`src/rtl/ad9648_controller.sv`:
```
// rtl/ad9648_controller.sv - AD9648 dual-channel capture front end (optional peak detect: AD9648_PEAK_EN)
module ad9648_controller #(
  parameter int bit_width   = 14,
  parameter int WAKE_CYCLES = 16
) (
  input  logic                 clk_in,
  input  logic                 rst_in,
  input  logic                 enable_in,
  input  logic [bit_width-1:0] data_a_in,
  input  logic [bit_width-1:0] data_b_in,
  input  logic                 overrange_a_in,
  input  logic                 overrange_b_in,
  input  logic                 clr_ovr_in,
  output logic                 adc_enable_out,
  output logic [bit_width-1:0] data_a_out,
  output logic [bit_width-1:0] data_b_out,
  output logic                 valid_out,
  output logic                 ovr_a_out,
  output logic                 ovr_b_out,
  output logic [bit_width-1:0] peak_a_out,
  output logic [bit_width-1:0] peak_b_out
);

  localparam int CW = (WAKE_CYCLES > 1) ? $clog2(WAKE_CYCLES) : 1;
  localparam logic [CW-1:0] CNT_LOAD = CW'(WAKE_CYCLES - 1);

  typedef enum logic [1:0] {ST_IDLE, ST_WAKE, ST_RUN} state_t;

  state_t              state_q, state_d;
  logic [CW-1:0]       cnt_q, cnt_d;
  logic                adc_en_q, adc_en_d;
  logic                valid_q, valid_d;

  logic [bit_width-1:0] in_a_q, in_b_q;
  logic                 or_a_q, or_b_q;
  logic [bit_width-1:0] conv_a, conv_b;
  logic [bit_width-1:0] dout_a_q, dout_a_d, dout_b_q, dout_b_d;
  logic                 ovr_a_q, ovr_a_d, ovr_b_q, ovr_b_d;

  // State register
  always_ff @(posedge clk_in) begin
    if (rst_in) begin
      state_q <= ST_IDLE;
    end else begin
      state_q <= state_d;
    end
  end

  // Next-state logic: wake-up sequencing, any drop of enable returns to IDLE
  always_comb begin
    state_d = state_q;
    case (state_q)
      ST_IDLE: if (enable_in) state_d = ST_WAKE;
      ST_WAKE: begin
        if (!enable_in)       state_d = ST_IDLE;
        else if (cnt_q == '0) state_d = ST_RUN;
      end
      ST_RUN:  if (!enable_in) state_d = ST_IDLE;
      default: state_d = ST_IDLE;
    endcase
  end

  // Output/counter next values; valid is gated by enable so it drops with adc_enable
  always_comb begin
    cnt_d    = cnt_q;
    case (state_q)
      ST_IDLE: cnt_d = enable_in ? CNT_LOAD : '0;
      ST_WAKE: begin
        if (!enable_in)       cnt_d = '0;
        else if (cnt_q != '0) cnt_d = cnt_q - 1'b1;
      end
      default: cnt_d = '0;
    endcase
    adc_en_d = (state_d != ST_IDLE);
    valid_d  = (state_q == ST_RUN) && enable_in;
  end

  // Control registers driven from the FSM output logic
  always_ff @(posedge clk_in) begin
    if (rst_in) begin
      cnt_q    <= '0;
      adc_en_q <= 1'b0;
      valid_q  <= 1'b0;
    end else begin
      cnt_q    <= cnt_d;
      adc_en_q <= adc_en_d;
      valid_q  <= valid_d;
    end
  end

  // Input stage: pins are captured every cycle so A and B share one edge
  always_ff @(posedge clk_in) begin
    if (rst_in) begin
      in_a_q <= '0;
      in_b_q <= '0;
      or_a_q <= 1'b0;
      or_b_q <= 1'b0;
    end else begin
      in_a_q <= data_a_in;
      in_b_q <= data_b_in;
      or_a_q <= overrange_a_in;
      or_b_q <= overrange_b_in;
    end
  end

  // Offset binary to two's complement, plus output hold and sticky overrange next values
  always_comb begin
    conv_a   = {~in_a_q[bit_width-1], in_a_q[bit_width-2:0]};
    conv_b   = {~in_b_q[bit_width-1], in_b_q[bit_width-2:0]};
    dout_a_d = valid_d ? conv_a : dout_a_q;
    dout_b_d = valid_d ? conv_b : dout_b_q;
    ovr_a_d  = (valid_d && or_a_q) ? 1'b1 : (clr_ovr_in ? 1'b0 : ovr_a_q);
    ovr_b_d  = (valid_d && or_b_q) ? 1'b1 : (clr_ovr_in ? 1'b0 : ovr_b_q);
  end

  // Output stage registers
  always_ff @(posedge clk_in) begin
    if (rst_in) begin
      dout_a_q <= '0;
      dout_b_q <= '0;
      ovr_a_q  <= 1'b0;
      ovr_b_q  <= 1'b0;
    end else begin
      dout_a_q <= dout_a_d;
      dout_b_q <= dout_b_d;
      ovr_a_q  <= ovr_a_d;
      ovr_b_q  <= ovr_b_d;
    end
  end

`ifdef AD9648_PEAK_EN
  localparam logic [bit_width-1:0] MIN_NEG = {1'b1, {(bit_width-1){1'b0}}};
  localparam logic [bit_width-1:0] MAX_POS = ~MIN_NEG;

  logic [bit_width-1:0] mag_a, mag_b;
  logic [bit_width-1:0] peak_a_q, peak_a_d, peak_b_q, peak_b_d;

  function automatic logic [bit_width-1:0] abs_sat(input logic [bit_width-1:0] s);
    if (s == MIN_NEG)         return MAX_POS;
    else if (s[bit_width-1])  return -s;
    else                      return s;
  endfunction

  // Peak next values: a clear coinciding with a sample restarts from that sample
  always_comb begin
    mag_a    = abs_sat(conv_a);
    mag_b    = abs_sat(conv_b);
    peak_a_d = peak_a_q;
    peak_b_d = peak_b_q;
    if (valid_d) begin
      if (clr_ovr_in || (mag_a > peak_a_q)) peak_a_d = mag_a;
      if (clr_ovr_in || (mag_b > peak_b_q)) peak_b_d = mag_b;
    end else if (clr_ovr_in) begin
      peak_a_d = '0;
      peak_b_d = '0;
    end
  end

  // Peak registers
  always_ff @(posedge clk_in) begin
    if (rst_in) begin
      peak_a_q <= '0;
      peak_b_q <= '0;
    end else begin
      peak_a_q <= peak_a_d;
      peak_b_q <= peak_b_d;
    end
  end

  assign peak_a_out = peak_a_q;
  assign peak_b_out = peak_b_q;
`else
  assign peak_a_out = '0;
  assign peak_b_out = '0;
`endif

  assign adc_enable_out = adc_en_q;
  assign valid_out      = valid_q;
  assign data_a_out     = dout_a_q;
  assign data_b_out     = dout_b_q;
  assign ovr_a_out      = ovr_a_q;
  assign ovr_b_out      = ovr_b_q;

endmodule

```
`config.mk`:
```
export PLATFORM = ihp-sg13g2
export DESIGN_NAME = ad9648_controller
export DESIGN_NICKNAME = d
export VERILOG_FILES = /design/src/rtl/ad9648_controller.sv
export SDC_FILE = /design/constraint.sdc
export NUM_CORES = 1
export LEC_CHECK = 0
export ABC_AREA = 1
export BUFFER_PORTS_ARGS = -buffer_cell sg13g2_buf_2
export CAP_MARGIN = 20
export CORE_UTILIZATION = 51
export DETAILED_ROUTE_END_ITERATION = 8
export GPL_TIMING_DRIVEN = 1
export PLACE_DENSITY = 0.84
export SLEW_MARGIN = 20
export SYNTH_ARGS = -nofsm -noshare
export SYNTH_HDL_FRONTEND = slang
export SYNTH_SLANG_ARGS = --single-unit
```
`constraint.sdc`:
```
create_clock -name clk_in -period 1 [get_ports clk_in]
set_input_delay 0.05 -clock clk_in [delete_from_list [all_inputs] [get_ports clk_in]]
set_output_delay 0.05 -clock clk_in [all_outputs]
set_load 0.02 [all_outputs]
```
# After elaboration in Yosys (flattened, before gate mapping)
# Cells that the tools add are included.
[word_totals] reg_bits=68 output_inout_bits=60 romBits=0 in_bits=34 mem_count=0 latchBits=0 ramBits=0
[op_classes] n_reduce_logical=9 muxes=12 n_eq_ne=3 n_addsub=1 div=0 n_lt_le_gt_ge=0 shifts=0 n_mul=0 n_bitwise=2
[op_table] op="$mux W4" n=3
[op_table] op="$mux W2" n=4
[op_table] op="$pmux W4 S2" n=1
[op_table] op="$pmux W2 S3" n=1
[op_table] op="$reduce_bool A2 Y1" n=3
[op_table] op="$logic_not A4 Y1" n=1
[op_table] op="$reduce_bool A4 Y1" n=1
[op_table] op="$sub A4 B1 Y4 const B" n=1
[op_table] op="$logic_and A1 B1 Y1" n=3
[op_table] op="$mux W1" n=3
[op_table] op="$ne A3 B3 Y1 const B" n=1
[op_table] op="$eq A2 B1 Y1 const B" n=1
[op_table] op="$eq A2 B2 Y1 const B" n=1
[op_table] op="$logic_not A2 Y1" n=1
[op_table] op="$not A1 Y1" n=2

# Depth between registers and ports, before layout
# Gate-level depths: netlist of run 1.
[logic_depth] ltp_word=5 depth_mapped=7 ltp_nobuf=6

# Worst setup path before layout of run 1
# Ideal clock, no wire load.
[synth_path] path_kind="flip-flop to flip-flop" start="register state_q[0]" end="register dout_a_q[12] (netlist: data_a_out[12])" synth_period_minus_slack_ns=0.744 slack_ns=0.256 t_required_ns=0.878 arrival_time_ns=0.622 setup_time_ns=0.122 path_stages_with_launch=7 path_buffers=2 path_cell_list="dfrbpq_1 > nor2_2 > nand2_2 > buf_4 > buf_8 > o21ai_1 > a21oi_1"
[synth_between] elab_chain_cells=2
[synth_rtl] element="start, declared" line="29" source="state_t state_q, state_d;"
[synth_rtl] element="start signal, assigned" line="45" source="state_q <= state_d;"
[synth_rtl] element="$eq A2 B2 Y1" line="75" source="valid_d = (state_q == ST_RUN) && enable_in;"
[synth_rtl] element="$logic_and A1 B1 Y1" line="75"
[synth_rtl] element="end signal, assigned" line="124" source="dout_a_q <= dout_a_d;"
[synth_rtl] element="end, declared" line="37" source="logic [bit_width-1:0] dout_a_q, dout_a_d, dout_b_q, dout_b_d;"
# Every way passes these cells.
# A chain may end at the register's enable or synchronous reset.

# Final worst setup path of run 1
[layout_path] start="register state_q[0]" end="register dout_b_q[9] (netlist: data_b_out[9])"
[layout_between] elab_chain_cells=2
[layout_rtl] element="$eq A2 B2 Y1" line="75"
[layout_rtl] element="$logic_and A1 B1 Y1" line="75"
[layout_rtl] element="end signal, assigned" line="125" source="dout_b_q <= dout_b_d;"
[layout_rtl] element="end, declared" line="37"
# Every way passes these cells.

==> results of run 1 <==
-- Yosys cell counts --
master    number
tiehi          1
xnor2_1        2
inv_1         35
nor2b_1       31
buf_8          1
dfrbpq_1      68
nor3_1         3
a21oi_1       32
nand2_1        6
nand3_1        2
nand2_2        1
a22oi_1        2
tielo          1
buf_4          2
o21ai_1       28
buf_2          4
nor2_2         1
buf_1         34
nor2_1        12
-- cells by family after synthesis --
group / count (synthesis)
simple gates: 56
flops: 68
other cells: 2
compound gates: 62
buf+inv: 76
xor+xnor: 2
-- worst max-delay path: cells and delay by family, from the launching register on --
kind	cells	cell delay [ps]
buf+inv	2	270
simple gates	2	110
flops	1	220
compound gates	2	190
-- worst paths after layout --
kind,from,end,slack [ps],cells after the start
worst max-delay path,state_q[0],data_b_out[9],70,6
worst min-delay path,enable_in,cnt_q[3],10,5
worst max register to register,state_q[0],data_b_out[9],70,6
worst min register to register,data_b_out[11],data_b_out[11],280,2
-- layer usage --
metal	wire length, microns	up-vias	track usage, %
Metal1	-	1165	-
Metal3	3460	13	10.4
Metal5	1	-	0
Metal4	30	2	0
Metal2	6360	881	23.7
-- what timing repair did --
item                                    CTS  global route
endpoints found under the hold margin    34             0
endpoints found under the setup margin    0             3
hold buffers                             36             0
gates resized for setup                   0             1
-- flip-flops by register name (all words and copies together), names as in the netlist --
name            cells
data_a_out         14
data_b_out         14
in_a_q             14
in_b_q             14
cnt_q               4
state_q             2
adc_enable_out      1
or_a_q              1
or_b_q              1
ovr_a_out           1
ovr_b_out           1
valid_out           1
-- stage by stage --
| stage | utilization [%] | total power (W) | hold slack (ps) | setup WS (ps) |
|---|---|---|---|---|
| after floorplan | - | 0.00404 | 140 | 256 |
| after global placement | 65.3 | 0.00410 | 203 | 147 |
| after detailed placement | 65.3 | 0.00411 | 204 | 76.2 |
| after CTS | 76.5 | 0.00619 | 4.94 | 67.3 |
| after global routing | 76.6 | 0.00640 | 18.0 | 4.70 |
| final | 76.6 | 0.00620 | 13.8 | 73.3 |
-- power by group through the flow --
| stage | clock [W] | sequential, W | combinational, W |
|---|---|---|---|
| final | 0.00201 | 0.00380 | 0.000380 |
| after global routing | 0.00217 | 0.00381 | 0.000418 |
| after CTS | 0.00203 | 0.00380 | 0.000358 |
| after detailed placement | 0 | 0.00384 | 0.000270 |
| after global placement | 0 | 0.00384 | 0.000261 |
| after floorplan | 0 | 0.00384 | 0.000197 |
-- layout make-up --
class	count	area (sq um)	area share [%]
Clock inverter	12	65.3	0.922
Clock buffer	17	392	5.53
Multi-Input combinational cell	120	1080	15.2
Inverter	35	191	2.69
Sequential cell	68	3330	47.0
Tie cell	96	697	9.83
Timing Repair Buffer	121	1330	18.8
==> out/metrics.csv, run 1 <==
stage;metric;value;unit
logic_synthesis;Yosys cell types;19;
cts;Post CTS Setup Buffer Count;0;
timing;Hold Fails Final Rpt;0;
routing;initial DRC count;126;
layout;most frequent cells in the layout;dfrbpq_1, tiehi, buf_2, inv_1, dlygate4sd3_1;
critical_path;Setup crit start kind;flip-flop;
critical_path;Worst Setup End Kind;flip-flop;
floorplanning;Initial Utilization;53.5;%
power_and_ir_drop;Lkg Pwr;185;nW
cts;Clock transition at path regs;30;ps
timing;max-fanout violation count;1;
floorplanning;die width;133;microns
layout;Final Cell Area;7090;sq um
layout;Syn-to-layout area delta;43.3;%
grt;first-pass GRT wire length;15.2;mm
critical_path;Crit path largest cell delay;220;ps
timing;Final min period;927;ps
logic_synthesis;Gate Count Post-Synth;266;
logic_synthesis;Syn Area/Cell;18.6;sq um
floorplanning;die area;17800;sq um
cts;CTS tree;built;
cts;Bufs on Longest Clock Path;2;
outcome;failing checks;max-fanout violations;
floorplanning;row count;25;
floorplanning;core area;9250;sq um
power_and_ir_drop;power share of the clock group;32.5;%
critical_path;Crit path required time;1200;ps
min_path;HP Class;in -> reg;
floorplanning;num tapcells;0;
routing;via count;2061;
timing;Slew headroom;90.8;%
logic_synthesis;top post-synthesis cells by area;dfrbpq_1, a21oi_1, nor2b_1;
grt;Overflow after GRT;0;
routing;wire per inst;21.0;microns
logic_synthesis;main combinational cell family by area after synthesis;compound AO/OA/AOI/OAI gates;
run;max-cap violation count;0;
placed_design;Area after DPL;6040;sq um
logic_synthesis;FF+latch count, synth;68;
power_and_ir_drop;sw frac;16.1;%
timing;RSZ-0062 raised after global routing;false;
outcome;status;finished, violations left;
floorplanning;io pins;94;
cts;Worst-Skew Late Latency;340;ps
timing;Final Cycle Share;92.7;%
power_and_ir_drop;sequential share of power;61.4;%
timing;Post-Route Setup TNS;0;ps
cts;Num CTS Buffers;17;
floorplanning;die height;133;microns
power_and_ir_drop;Int Pwr;0.00520;W
routing;residual DRC count;0;
grt;vias in the first global route;2219;
logic_synthesis;post-synthesis sequential area ratio;67.4;%
logic_synthesis;mux contribution to synthesized area;0;%
logic_synthesis;post-synthesis xor/xnor area fraction;0.587;%
layout;fin nets;493;
cts;CTS Sinks;68;
critical_path;worst path cell trace;nor2_2, nand2_2, buf_4, buf_1, o21ai_1, a21oi_1;
routing;Vias per Instance;4.39;
grt;antenna violations before repair;0;
critical_path;crit-path max FO;8;
layout;layout cell share with drive strength beyond 1;18.8;%
critical_path;CP Data Arrival Time;1120;ps
logic_synthesis;Yosys top cell by area;dfrbpq_1;
cts;Root Driver;buf_4;
timing;Clock Skew;4.31;ps
layout;Post-Layout Cell Count;469;
cts;CTS H-Tree Depth;4;
grt;GRT Util Overall;8.12;%
layout;Fillers;405;
routing;drt pass-1 iters;4;
placed_design;placed cells;404;
routing;final wirelength;9.85;mm
timing;Max Fclk;1080;MHz
placed_design;IO Port Bufs;65;
placed_design;GP Congestion;0.513;
power_and_ir_drop;Psw;0.000997;W
power_and_ir_drop;worst vdd ir;7540;uV
timing;Slew @ Worst Pin;230;ps
logic_synthesis;simple-gate share of the synthesized area;9.68;%
power_and_ir_drop;PD cells;874;nW/um^2
logic_synthesis;post-synth top area share;67.4;%
logic_synthesis;YS warnings;1;
power_and_ir_drop;logic gate share of total power;6.1;%
placed_design;DP HPWL;6.88;mm
routing;Antenna Nets Post-Route;0;
logic_synthesis;Compound-Gate Fraction of Synth Area;11.4;%
timing;fin. max-slew vios;0;
logic_synthesis;Post-Syn Area;4950;sq um
critical_path;CP Class;reg -> reg;
grt;largest net degree at the start of global routing;17;
critical_path;CP max stage cell;dfrbpq_1;
layout;ant diodes;0;
timing;final setup violation count;0;
Power figures use the tool's default switching activity.
==> run 2, diff against run 1 <==
--- a/config.mk
+++ b/config.mk
@@ -8,10 +8,11 @@
 export ABC_AREA = 1
 export BUFFER_PORTS_ARGS = -buffer_cell sg13g2_buf_2
 export CAP_MARGIN = 20
-export CORE_UTILIZATION = 51
+export CORE_UTILIZATION = 52
+export CTS_BUF_LIST = sg13g2_buf_8
 export DETAILED_ROUTE_END_ITERATION = 8
 export GPL_TIMING_DRIVEN = 1
-export PLACE_DENSITY = 0.84
+export PLACE_DENSITY = 0.86
 export SLEW_MARGIN = 20
 export SYNTH_ARGS = -nofsm -noshare
 export SYNTH_HDL_FRONTEND = slang
==> run 2 against run 1 <==
  * The run still ends with max-fanout violations unresolved
  * Fmax is essentially flat
  * Final area is 0.61% lower
  * Total power about the same
  * Clock skew grew 1.1 ps
  * Sequential power about the same
  * Clock-buffer cell count did not move
  * Cell count decreased by 1.1%
  * Critical path type unchanged
  * Critical endpoint is now data_b_out[5]
  * Highest routed layer is now Metal4
==> out/metrics.csv, run 2 (same netlist as run 1, synthesis figures left out) <==
stage;metric;value;unit;change
power_and_ir_drop;PD cells;879;nW/um^2;was 874 nW/um^2
critical_path;CP max stage cell;dfrbpq_1;;unchanged
routing;drt pass-1 iters;4;;unchanged
grt;largest net degree at the start of global routing;17;;unchanged
critical_path;worst path cell trace;nor2_2, nand2_2, buf_2, buf_2, o21ai_1, a21oi_1;;was nor2_2, nand2_2, buf_4, buf_1, o21ai_1, a21oi_1
routing;wire per inst;20.6;microns;was 21.0 microns
cts;Clock transition at path regs;30;ps;about the same
floorplanning;Initial Utilization;54.0;%;was 53.5%
outcome;status;finished, violations left;;unchanged
critical_path;Crit path top cell by count;buf_2;;
placed_design;DP HPWL;6.94;mm;was 6.88 mm
grt;antenna violations before repair;0;;unchanged
floorplanning;core area;9160;sq um;was 9250 sq um
timing;max-fanout violation count;1;;unchanged
outcome;failing checks;max-fanout violations;;unchanged
critical_path;Crit path largest cell delay;200;ps;was 220 ps
timing;fin. max-slew vios;0;;unchanged
critical_path;Worst Setup End Kind;flip-flop;;unchanged
critical_path;CP Data Arrival Time;1020;ps;was 1120 ps
timing;Final Cycle Share;92.7;%;about the same
cts;CTS tree;built;;unchanged
layout;fin nets;488;;was 493
critical_path;crit-path max FO;8;;unchanged
critical_path;Crit path required time;1100;ps;was 1200 ps
floorplanning;die width;133;microns;about the same
routing;WL Metal2;5.72;mm;was 6.36 mm
grt;first-pass GRT wire length;14.7;mm;was 15.2 mm
cts;CTS H-Tree Depth;4;;unchanged
timing;Post-Route Setup TNS;0;ps;unchanged
routing;final wirelength;9.56;mm;was 9.85 mm
layout;Syn-to-layout area delta;42.4;%;was 43.3%
timing;Slew headroom;90.0;%;was 90.8%
timing;final setup violation count;0;;unchanged
timing;Clock Skew;5.42;ps;was 4.31 ps
layout;Final Cell Area;7040;sq um;was 7090 sq um
layout;Post-Layout Cell Count;464;;was 469
cts;Bufs on Longest Clock Path;2;;unchanged
critical_path;CP Class;reg -> reg;;unchanged
placed_design;IO Port Bufs;65;;unchanged
cts;Root Driver;buf_8;;was buf_4
floorplanning;num tapcells;0;;unchanged
routing;via count;2031;;was 2061
timing;Slew @ Worst Pin;251;ps;was 230 ps
placed_design;Area after DPL;6070;sq um;was 6040 sq um
floorplanning;io pins;94;;unchanged
grt;vias in the first global route;2113;;was 2219
layout;most frequent cells in the layout;buf_2, dfrbpq_1, tiehi, inv_1, a21oi_1;;was dfrbpq_1, tiehi, buf_2, inv_1, dlygate4sd3_1
placed_design;GP Congestion;0.538;;was 0.513
critical_path;Setup crit start kind;flip-flop;;unchanged
layout;ant diodes;0;;unchanged
routing;Vias per Instance;4.38;;was 4.39
routing;WL Metal4;212;microns;was 30 microns
timing;RSZ-0062 raised after global routing;false;;unchanged
timing;Final min period;927;ps;about the same
power_and_ir_drop;worst vdd ir;5810;uV;was 7540 uV
routing;initial DRC count;98;;was 126
routing;residual DRC count;0;;unchanged
floorplanning;die area;17600;sq um;was 17800 sq um
grt;GRT Util Overall;7.86;%;was 8.12%
grt;Overflow after GRT;0;;unchanged
run;max-cap violation count;0;;unchanged
routing;Metal3 WL;3.63;mm;was 3.46 mm
cts;Num CTS Buffers;17;;unchanged
routing;Antenna Nets Post-Route;0;;unchanged
cts;Worst-Skew Late Latency;220;ps;was 340 ps
floorplanning;row count;25;;unchanged
layout;most common cell after layout, fill and taps aside;buf_2;;
floorplanning;die height;133;microns;about the same
min_path;HP Class;in -> reg;;unchanged
cts;CTS Sinks;68;;unchanged
layout;layout cell share with drive strength beyond 1;19.8;%;was 18.8%
layout;Util after Layout;76.9;%;was 76.6%
placed_design;placed cells;404;;unchanged
power_and_ir_drop;Lkg Pwr;186;nW;was 185 nW
timing;Max Fclk;1080;MHz;about the same
timing;Hold Fails Final Rpt;0;;unchanged
==> run 2: changes by cell type in the layout (fill, tap and decap cells not counted), sizes merged <==
| cell | delta |
|---|---|
| dlygate4sd3 | -5 |
==> run 2: path summary, 6_finish.rpt <==
| kind | depth (start not counted) | slack (ps) | end | from |
|---|---|---|---|---|
| worst max-delay path | 6 | 70 | data_b_out[5] | state_q[0] |
| worst min-delay path | 4 | 80 | ovr_a_out | clr_ovr_in |
| worst max register to register | 6 | 70 | data_b_out[5] | state_q[0] |
| worst min register to register | 2 | 280 | data_b_out[12] | data_b_out[12] |
==> run 2: area by class of cell <==
class | count | area (sq um)
clock buffers | 17 | 401
clock inverters | 12 | 65.3
fillers | 373 | 2120
inverters | 35 | 192
multi-input cells | 120 | 1070
flip-flops and latches | 68 | 3330
tie cells | 96 | 697
repair buffers | 116 | 1280
==> run 2: metal layers <==
| metal | track usage [%] | part of all wire (%) | vias up |
|---|---|---|---|
| Metal3 | 10.7 | 38 | 33 |
| Metal2 | 21.8 | 60 | 842 |
| Metal5 | 0 | 0 | - |
| Metal4 | 0.404 | 2.2 | 0 |
| Metal1 | - | - | 1156 |
==> run 2: power by group <==
group | internal (W) | total (W) | switching, W
Sequential | 0.00378 | 0.00381 | 0.0000247
Combinational | 0.000174 | 0.000374 | 0.000200
Clock | 0.00127 | 0.00201 | 0.000738
Total | 0.00523 | 0.00619 | 0.000963
==> run 2: worst max-delay path, delay by kind of cell (launching register included) <==
kind | cells | cell delay [ps]
AO/OA/AOI/OAI | 2 | 210
AND/OR/NAND/NOR | 2 | 170
buffers and inverters | 2 | 220
flip-flops | 1 | 200
==> run 2: through the flow <==
step	power, W	hold slack, ps	setup WS, ps
after global routing	0.00640	83.1	2.88
after detailed placement	0.00412	205	73.0
after global placement	0.00411	203	145
after floorplan	0.00404	140	256
final	0.00619	75.6	73.2
after CTS	0.00620	65.6	48.6
==> run 2: what timing repair did <==
item                                    in CTS  in global routing
setup buffers                                0                  0
hold endpoints to repair                    30                  0
gates resized for setup                      0                  2
hold buffers                                31                  0
endpoints found under the setup margin       0                  9
